<file path="src/rtl/imem_arb_pkg.sv">
// Shared types and constants for the instruction-memory port arbiter.
// Covers state/owner encodings, the reset grant history and the word-index range check.
package imem_arb_pkg;

  typedef enum logic [1:0] {
    ST_IDLE  = 2'd0,
    ST_ISSUE = 2'd1,
    ST_WAIT  = 2'd2,
    ST_RESP  = 2'd3
  } state_e;

  typedef enum logic {
    OWN_FETCH  = 1'b0,
    OWN_LOADER = 1'b1
  } owner_e;

  // Loader counts as the last winner out of reset, so fetch wins the first tie.
  localparam owner_e LAST_GRANT_RST = OWN_LOADER;

  localparam int WORD_IDX_MSB = 15;
  localparam int WORD_IDX_LSB = 1;

  function automatic logic addr_out_of_range(input logic [15:0] addr, input int mem_words);
    return 32'(addr[WORD_IDX_MSB:WORD_IDX_LSB]) >= mem_words;
  endfunction

endpackage

</file>
<file path="src/rtl/imem_rr_pick.sv">
// Combinational two-way picker: bit 0 = fetch, bit 1 = loader.
// Returns a one-hot grant, either round-robin on last_grant or loader-priority.
module imem_rr_pick
  import imem_arb_pkg::*;
#(
  parameter bit LOADER_PRIO = 1'b0
) (
  input  logic [1:0] valid,
  input  owner_e     last_grant,
  output logic [1:0] grant
);

  always_comb begin
    grant = 2'b00;
    case (valid)
      2'b01:   grant = 2'b01;
      2'b10:   grant = 2'b10;
      2'b11: begin
        if (LOADER_PRIO || (last_grant == OWN_FETCH)) grant = 2'b10;
        else                                          grant = 2'b01;
      end
      default: grant = 2'b00;
    endcase
  end

endmodule

</file>
<file path="src/rtl/imem_port_arbiter.sv">
// Arbitrates the single-port instruction memory between CPU fetch and the program loader.
// One transaction in flight; memory-port signals are registered and loaded at accept.
module imem_port_arbiter
  import imem_arb_pkg::*;
#(
  parameter int MEM_WORDS   = 256,
  parameter bit LOADER_PRIO = 1'b0
) (
  input  logic        clk,
  input  logic        rst,
  input  logic        f_req_valid,
  input  logic [15:0] f_req_addr,
  output logic        f_req_ready,
  output logic        f_rsp_valid,
  output logic [15:0] f_rsp_data,
  output logic        f_rsp_err,
  input  logic        f_rsp_ready,
  input  logic        f_kill,
  input  logic        l_req_valid,
  input  logic        l_req_we,
  input  logic [15:0] l_req_addr,
  input  logic [15:0] l_req_wdata,
  output logic        l_req_ready,
  output logic        l_rsp_valid,
  output logic [15:0] l_rsp_data,
  output logic        l_rsp_err,
  input  logic        l_rsp_ready,
  output logic        mem_en,
  output logic        mem_we,
  output logic [15:0] mem_addr,
  output logic [15:0] mem_wdata,
  input  logic [15:0] mem_rdata
);

  state_e      state_q, state_d;
  owner_e      owner_q, owner_d;
  owner_e      last_grant_q, last_grant_d;
  logic        we_q, we_d;
  logic        err_q, err_d;
  logic        kill_q, kill_d;
  logic [15:0] rsp_data_q, rsp_data_d;
  logic        mem_en_q, mem_en_d;
  logic        mem_we_q, mem_we_d;
  logic [15:0] mem_addr_q, mem_addr_d;
  logic [15:0] mem_wdata_q, mem_wdata_d;

  logic [1:0]  grant;
  logic        fetch_kill;
  logic        kill_now;
  logic        f_show;
  logic        l_show;

  imem_rr_pick #(
    .LOADER_PRIO (LOADER_PRIO)
  ) u_pick (
    .valid      ({l_req_valid, f_req_valid}),
    .last_grant (last_grant_q),
    .grant      (grant)
  );

  assign fetch_kill = f_kill && (owner_q == OWN_FETCH);
  assign kill_now   = kill_q || fetch_kill;

  always_comb begin
    state_d      = state_q;
    owner_d      = owner_q;
    last_grant_d = last_grant_q;
    we_d         = we_q;
    err_d        = err_q;
    kill_d       = kill_q;
    rsp_data_d   = rsp_data_q;
    mem_en_d     = 1'b0;
    mem_we_d     = 1'b0;
    mem_addr_d   = mem_addr_q;
    mem_wdata_d  = mem_wdata_q;
    f_req_ready  = 1'b0;
    l_req_ready  = 1'b0;

    case (state_q)
      ST_IDLE: begin
        f_req_ready = grant[0];
        l_req_ready = grant[1];
        if (grant[0]) begin
          owner_d     = OWN_FETCH;
          we_d        = 1'b0;
          mem_addr_d  = f_req_addr;
          mem_wdata_d = 16'h0000;
          err_d       = addr_out_of_range(f_req_addr, MEM_WORDS);
        end else if (grant[1]) begin
          owner_d     = OWN_LOADER;
          we_d        = l_req_we;
          mem_addr_d  = l_req_addr;
          mem_wdata_d = l_req_wdata;
          err_d       = addr_out_of_range(l_req_addr, MEM_WORDS);
        end
        if (grant != 2'b00) begin
          // The strobe is registered here so it is high for exactly the ISSUE cycle.
          last_grant_d = owner_d;
          mem_en_d     = !err_d;
          mem_we_d     = we_d && !err_d;
          kill_d       = 1'b0;
          state_d      = ST_ISSUE;
        end
      end
      ST_ISSUE: begin
        kill_d  = kill_q || fetch_kill;
        state_d = ST_WAIT;
      end
      ST_WAIT: begin
        kill_d     = kill_q || fetch_kill;
        rsp_data_d = (we_q || err_q) ? 16'h0000 : mem_rdata;
        state_d    = ST_RESP;
      end
      ST_RESP: begin
        if (kill_now) begin
          state_d = ST_IDLE;
        end else if ((owner_q == OWN_FETCH) ? f_rsp_ready : l_rsp_ready) begin
          state_d = ST_IDLE;
        end
      end
      default: state_d = ST_IDLE;
    endcase
  end

  always_ff @(posedge clk or posedge rst) begin
    if (rst) begin
      state_q      <= ST_IDLE;
      owner_q      <= OWN_FETCH;
      last_grant_q <= LAST_GRANT_RST;
      we_q         <= 1'b0;
      err_q        <= 1'b0;
      kill_q       <= 1'b0;
      rsp_data_q   <= 16'h0000;
      mem_en_q     <= 1'b0;
      mem_we_q     <= 1'b0;
      mem_addr_q   <= 16'h0000;
      mem_wdata_q  <= 16'h0000;
    end else begin
      state_q      <= state_d;
      owner_q      <= owner_d;
      last_grant_q <= last_grant_d;
      we_q         <= we_d;
      err_q        <= err_d;
      kill_q       <= kill_d;
      rsp_data_q   <= rsp_data_d;
      mem_en_q     <= mem_en_d;
      mem_we_q     <= mem_we_d;
      mem_addr_q   <= mem_addr_d;
      mem_wdata_q  <= mem_wdata_d;
    end
  end

  assign f_show = (state_q == ST_RESP) && (owner_q == OWN_FETCH) && !kill_now;
  assign l_show = (state_q == ST_RESP) && (owner_q == OWN_LOADER);

  assign f_rsp_valid = f_show;
  assign f_rsp_data  = f_show ? rsp_data_q : 16'h0000;
  assign f_rsp_err   = f_show && err_q;
  assign l_rsp_valid = l_show;
  assign l_rsp_data  = l_show ? rsp_data_q : 16'h0000;
  assign l_rsp_err   = l_show && err_q;

  assign mem_en    = mem_en_q;
  assign mem_we    = mem_we_q;
  assign mem_addr  = mem_addr_q;
  assign mem_wdata = mem_wdata_q;

endmodule

</file>
<file path="config.mk">
export PLATFORM = ihp-sg13g2
export DESIGN_NAME = imem_port_arbiter
export DESIGN_NICKNAME = d
export VERILOG_FILES = /design/src/rtl/imem_arb_pkg.sv /design/src/rtl/imem_rr_pick.sv /design/src/rtl/imem_port_arbiter.sv
export SDC_FILE = /design/constraint.sdc
export NUM_CORES = 1
export LEC_CHECK = 0
export ABC_AREA = 1
export BUFFER_PORTS_ARGS = -buffer_cell sg13g2_buf_2
export CORE_MARGIN = 20
export CORE_UTILIZATION = 52
export CTS_CLUSTER_SIZE = 7
export DETAILED_ROUTE_END_ITERATION = 8
export GPL_TIMING_DRIVEN = 0
export PLACE_DENSITY = 0.84
export SYNTH_ARGS = -nofsm -noshare
export SYNTH_HDL_FRONTEND = slang
export SYNTH_SLANG_ARGS = --single-unit
</file>
<file path="constraint.sdc">
create_clock -name clk -period 2.6 [get_ports clk]
set_clock_uncertainty 0.15 [all_clocks]
set_input_delay 0.26 -clock clk [delete_from_list [all_inputs] [get_ports clk]]
set_output_delay 0.26 -clock clk [all_outputs]
set_load 0.01 [all_outputs]
</file>
==> results of run 1 <==
cell families (layout without fill, tap and decap cells):
group                     count (synthesis)  after routing  share of synthesized area
and+or+nand+nor                         127            127                     0.1880
buffers and inverters                    95            349                     0.1304
AOI/OAI and AO/OA                        73             73                     0.1449
DFF                                      57             57                     0.5339
xor gates and xnor gates                  1              1                   0.002775
how the worst max path moves through the flow:
stage	start	end	slack, ps
after global placement	rst	mem_addr[4]	570
final	state_q[1]	mem_addr[8]	540
after detailed placement	state_q[1]	f_rsp_data[12]	1000
after global routing	state_q[1]	f_rsp_data[6]	460
after floorplan	rst	err_q	980
after CTS	f_kill	f_rsp_data[12]	610
power by group through the flow:
stage | clock, uW | combinational [uW] | sequential [uW]
floorplan | 0 | 583 | 1840
global placement | 0 | 1000 | 1810
detailed placement | 0 | 1080 | 1810
CTS | 740 | 1250 | 1800
global route | 796 | 1460 | 1840
finish | 753 | 1350 | 1830
flip-flops by register name, indices dropped and copies added, names as in the netlist, 2 cells and up:
| name | count |
|---|---|
| mem_addr | 16 |
| mem_wdata | 16 |
| rsp_data_q | 16 |
| state_q | 2 |
per-stage QoR:
stage          utilization  std cells  cell area, sq um  worst slack, ps
3_5_place_dp        0.7119        522              6717            996.8
4_1_cts             0.8613        606              8127            612.4
3_3_place_gp        0.6919        496              6528            569.4
2_1_floorplan            -        353              5231            982.9
5_1_grt             0.8631        607              8143            457.3
6_report            0.8631        607              8143            539.4
critical path: stages (launching register included):
cell and delay, ps:
dfrbpq_1 240, nor2_2 140, inv_2 60, nor2_2 290, inv_8 100, buf_16 90
buf_1 210, a21oi_2 120, a22oi_1 100, dlygate4sd3_1 430
area by class of cell:
type	count	area (sq um)
Buffer	15	232.2
Clock buffer	17	391.9
Clock inverter	7	38.10
Fill cell	281	1292
Inverter	80	450.0
Multi-Input combinational cell	201	1756
Sequential cell	57	2792
Timing Repair Buffer	230	2482
cells in the final DEF, fill, tap and decap left out:
| master | n |
|---|---|
| buf_4 | 1 |
| dlygate4sd3_1 | 61 |
| o21ai_1 | 36 |
| inv_2 | 1 |
| inv_8 | 1 |
| nand3_1 | 19 |
| nand4_1 | 1 |
| nor2_2 | 2 |
| nor3_2 | 1 |
| nand2_1 | 53 |
| nor2b_1 | 1 |
| buf_1 | 33 |
| nor3_1 | 1 |
| a22oi_1 | 17 |
| xnor2_1 | 1 |
| nor2_1 | 47 |
| a21oi_1 | 8 |
| buf_16 | 1 |
| buf_8 | 21 |
| and2_1 | 1 |
| dfrbpq_1 | 57 |
| inv_1 | 85 |
| a21oi_2 | 12 |
| buf_2 | 145 |
| nand2b_1 | 1 |
what timing repair did:
| item | in CTS | in global routing |
|---|---|---|
| setup buffers | 0 | 0 |
| endpoints found under the setup margin | 0 | 0 |
| hold buffers | 60 | 1 |
| endpoints found under the hold margin | 50 | 1 |
layer usage:
layer / global-route usage / vias up / wire (um)
Metal5: 0 / - / 32
Metal4: 0.01284 / 4 / 2098
Metal3: 0.1811 / 276 / 7961
Metal2: 0.3085 / 1673 / 8408
Metal1: - / 1644 / -
==> results.sh, run 1 <==
export IMPL_outcome="complete, but fails checks"
export IMPL_violations="max-fanout violations"
export IMPL_power_leakage_uw=0.1714
export IMPL_hpwl_um=10920
export IMPL_ant_nets=0
export IMPL_synth_top_area_frac=0.5339
export IMPL_clkPwrFrac=0.191
export IMPL_cts_root_buf="buf_4"
export IMPL_routed_wl_um=18500
export IMPL_die_w_um=140.3
export IMPL_seqPwrFrac=0.465
export IMPL_ys_top_cells_by_area="dfrbpq_1, inv_1, nand2_1"
export IMPL_cts_tree="done"
export IMPL_swShare=0.2955
export IMPL_ys_types=23
export IMPL_crit_arrival_ps=2120
export IMPL_layout_worst_path_cycle_share=0.7925
export IMPL_fin_hold_ws_ps=20.92
export IMPL_syn2layout_area_growth_pct=55.67
export IMPL_worstSetupPathType="reg2reg"
export IMPL_wl_per_cell_um=30.48
export IMPL_syn_area_sq_mm=0.005231
export IMPL_worst_pin_slew_ps=356.4
export IMPL_grt_pass1_vias=3569
export IMPL_die_height_um=140.3
export IMPL_cap_violations=0
export IMPL_drv_fanout=1
export IMPL_grt_pass1_wl_um=25880
export IMPL_insertion_delay_ps=330
export IMPL_cts_sinks=57
export IMPL_ios=144
export IMPL_synth_cells=353
export IMPL_vias_per_cell=5.926
export IMPL_num_vias=3597
export IMPL_max_slew_margin=0.8579
export IMPL_clkTransAtPathRegs_ps=30
export IMPL_die_area_sq_mm=0.01968
export IMPL_clk_path_buf_depth=2
export IMPL_intPower_uw=2770
export IMPL_synth_flop_cell="dfrbpq_1"
export IMPL_synth_area_leader_cell="dfrbpq_1"
export IMPL_p_comb_frac=0.344
export IMPL_drc=0
export IMPL_min_delay_start="l_req_valid"
export IMPL_clock_fmax_ghz=0.4853
export IMPL_timing_rr_end="mem_addr[8]"
export IMPL_syn_avg_cell_area_sq_um=14.82
export IMPL_hold_viol=0
export IMPL_drive_above_1_share=0.3048
export IMPL_period_minus_slack_ps=2061
export IMPL_slew_viol_final=0
export IMPL_hp_class="in2reg"
export IMPL_grt_ovfl_total=0
export IMPL_finalSetupTns_ps=0
export IMPL_timing_rr_start="state_q[1]"
export IMPL_p_sw_uw=1162
export IMPL_critPathRequiredTime_ps=2660
export IMPL_grt_use_total=0.1213
export IMPL_power_uw=3932
export IMPL_final_nets=674
export IMPL_rsz0062_at_grt="no"
export IMPL_setup_viol=0
export IMPL_synth_most_common_cell="inv_1"
export IMPL_seq_area_frac_synth=0.5339
export IMPL_p_per_area_mw_per_mm2=482.8
export IMPL_worstPathMaxFanout=8
export IMPL_coreArea_sq_mm=0.009435
export IMPL_grt_max_degree=17
export IMPL_cts_buffers=17
export IMPL_r2r_cells=9
export IMPL_taps=0
export IMPL_antennaDiodeCount=0
export IMPL_ir_worst_vdd_mv=4.909
export IMPL_dr_pass1_iters=5
export IMPL_rows=25
export IMPL_r2r_slack_ps=540
export IMPL_synth_nets=425
export IMPL_post_cts_resized=0
export IMPL_yosys_warnings=1
export IMPL_synth_common_cells="inv_1, dfrbpq_1, nand2_1"
export IMPL_cp_end_kind="flip-flop"
export IMPL_drtIter0Drc=370
export IMPL_ys_ff_latch=57
export IMPL_portBuffers=143
export IMPL_gp_congestion=0.5909
export IMPL_antenna_found_initial=0
export IMPL_min_path_cells=3
export IMPL_startpoint_type="flip-flop"
export IMPL_initial_core_util=0.5544
export IMPL_cts_htree_levels=4
export IMPL_holdPathEnd="owner_q"
Power figures use the tool's default switching activity.
==> inputs of run 2 (changes only) <==
--- a/config.mk
+++ b/config.mk
@@ -8,11 +8,11 @@
 export ABC_AREA = 1
 export BUFFER_PORTS_ARGS = -buffer_cell sg13g2_buf_2
 export CORE_MARGIN = 20
-export CORE_UTILIZATION = 52
+export CORE_UTILIZATION = 49
 export CTS_CLUSTER_SIZE = 7
 export DETAILED_ROUTE_END_ITERATION = 8
 export GPL_TIMING_DRIVEN = 0
-export PLACE_DENSITY = 0.84
+export PLACE_DENSITY = 0.79
 export SYNTH_ARGS = -nofsm -noshare
 export SYNTH_HDL_FRONTEND = slang
 export SYNTH_SLANG_ARGS = --single-unit
==> constraint.sdc (replaced) <==
create_clock -name clk -period 2 [get_ports clk]
set_clock_uncertainty 0.15 [all_clocks]
set_input_delay 0.2 -clock clk [delete_from_list [all_inputs] [get_ports clk]]
set_output_delay 0.2 -clock clk [all_outputs]
set_load 0.01 [all_outputs]
==> results.sh, run 2 (same netlist as run 1, synthesis figures left out) <==
export IMPL_crit_arrival_ps=1990
export IMPL_gp_congestion=0.5825
export IMPL_final_common_cell="buf_2"
export IMPL_slew_viol_final=0
export IMPL_taps=0
export IMPL_initial_core_util=0.5182
export IMPL_ir_worst_vdd_mv=7.343
export IMPL_worstPathMaxFanout=8
export IMPL_period_minus_slack_ps=1929
export IMPL_routed_wl_um=16690
export IMPL_hp_class="in2reg"
export IMPL_final_area_sq_mm=0.008261
export IMPL_hold_viol=0
export IMPL_max_slew_margin=0.8898
export IMPL_syn2layout_area_growth_pct=57.93
export IMPL_grt_pass1_wl_um=24820
export IMPL_drive_above_1_share=0.3057
export IMPL_cts_tree="done"
export IMPL_outcome="complete, but fails checks"
export IMPL_clock_fmax_ghz=0.5185
export IMPL_drtIter0Drc=295
export IMPL_clk_path_buf_depth=2
export IMPL_power_leakage_uw=0.1987
export IMPL_grt_use_total=0.1123
export IMPL_num_vias=3457
export IMPL_metal2_length_um=8403
export IMPL_portBuffers=143
export IMPL_cts_buffers=17
export IMPL_placed_area_sq_mm=0.006717
export IMPL_drv_fanout=1
export IMPL_hpwl_um=10800
export IMPL_critPathRequiredTime_ps=2060
export IMPL_coreArea_sq_mm=0.01010
export IMPL_fin_hold_ws_ps=6.902
export IMPL_wl_per_cell_um=27.14
export IMPL_grt_pass1_vias=3443
export IMPL_antenna_found_initial=0
export IMPL_grt_ovfl_total=0
export IMPL_cts_root_buf="buf_4"
export IMPL_die_height_um=143.3
export IMPL_insertion_delay_ps=330
export IMPL_n_fill_cell=381
export IMPL_worst_pin_slew_ps=276.2
export IMPL_startpoint_type="input port"
export IMPL_dr_wl_metal3_um=7193
export IMPL_layout_worst_path_cycle_share=0.9644
export IMPL_layout_common_cells="buf_2, inv_1, dlygate4sd3_1, dfrbpq_1, nand2_1"
export IMPL_grt_max_degree=17
export IMPL_rows=26
export IMPL_ant_nets=0
export IMPL_cap_violations=0
export IMPL_final_nets=682
export IMPL_wl_metal4_um=1094
export IMPL_cts_htree_levels=4
export IMPL_cts_sinks=57
export IMPL_cp_end_kind="flip-flop"
export IMPL_dr_pass1_iters=4
export IMPL_die_w_um=143.3
export IMPL_die_area_sq_mm=0.02054
export IMPL_drc=0
export IMPL_violations="max-fanout violations"
export IMPL_r2r_slack_ps=190
export IMPL_worstSetupPathType="in2reg"
export IMPL_antennaDiodeCount=0
export IMPL_clkTransAtPathRegs_ps=30
export IMPL_ios=144
export IMPL_vias_per_cell=5.621
export IMPL_p_per_area_mw_per_mm2=617.8
export IMPL_setup_viol=0
==> run 2: cell types whose count changed in the layout (fill, tap and decap cells not counted) <==
cell	before	now
inv_1	85	83
inv_2	1	3
dlygate4sd3_1	61	67
buf_2	145	146
buf_1	33	34
==> run 2: path summary, 6_finish.rpt <==
kind	end	startpoint	depth (start not counted)
setup reg to reg	mem_addr[8]	state_q[1]	9
min in group asynchronous	rsp_data_q[9]	rst	3
hold reg to reg	rsp_data_q[14]	rsp_data_q[14]	2
hold / removal	state_q[0]	f_rsp_ready	4
setup / recovery	mem_addr[0]	l_req_valid	10
max in group asynchronous	err_q	rst	5
==> run 2: metal layers <==
metal	track usage	part of all wire
Metal4	0.006917	0.066
Metal3	0.1677	0.43
Metal2	0.2903	0.50
Metal5	0	0
==> run 2: power breakdown <==
group | internal, uW | total [uW] | switching (uW)
Sequential | 2190 | 2370 | 176
Clock | 612 | 960 | 348
Combinational | 884 | 1780 | 894
==> run 2: cell type report <==
cell class	count	area [sq um]	share of cell area
inverter	80	453.6	0.05491
timing repair buffer	238	2596	0.3143
clock inverter	7	38.10	0.004612
multi-input combinational	201	1756	0.2126
buffer	15	232.2	0.02811
clock buffer	17	391.9	0.04744
sequential	57	2792	0.3380
==> run 2: critical path, cell delays in order <==
cell,delay (ps)
dlygate4sd3_1,350
buf_2,100
a21oi_2,90
buf_1,180
inv_2,110
buf_1,130
buf_1,180
nand2_1,120
a22oi_1,110
dlygate4sd3_1,410
==> run 2: timing repair <==
item,in CTS,in global routing
setup buffers,0,2
hold buffers,67,0
endpoints found under the setup margin,0,12
hold endpoints to repair,52,0
resized for setup,0,3
==> run 2: through the flow <==
step                total power [uW]  std cells  setup WS [ps]  setup TNS (ps)    util
floorplan                       3147        353          442.9               0       -
detailed placement              3762        522          454.9               0  0.6653
CTS                             5015        613          64.25               0  0.8163
finish                          5104        615          71.25               0  0.8183
global placement                3660        496          19.68               0  0.6467
global route                    5346        615        -0.5123         -0.5123  0.8183
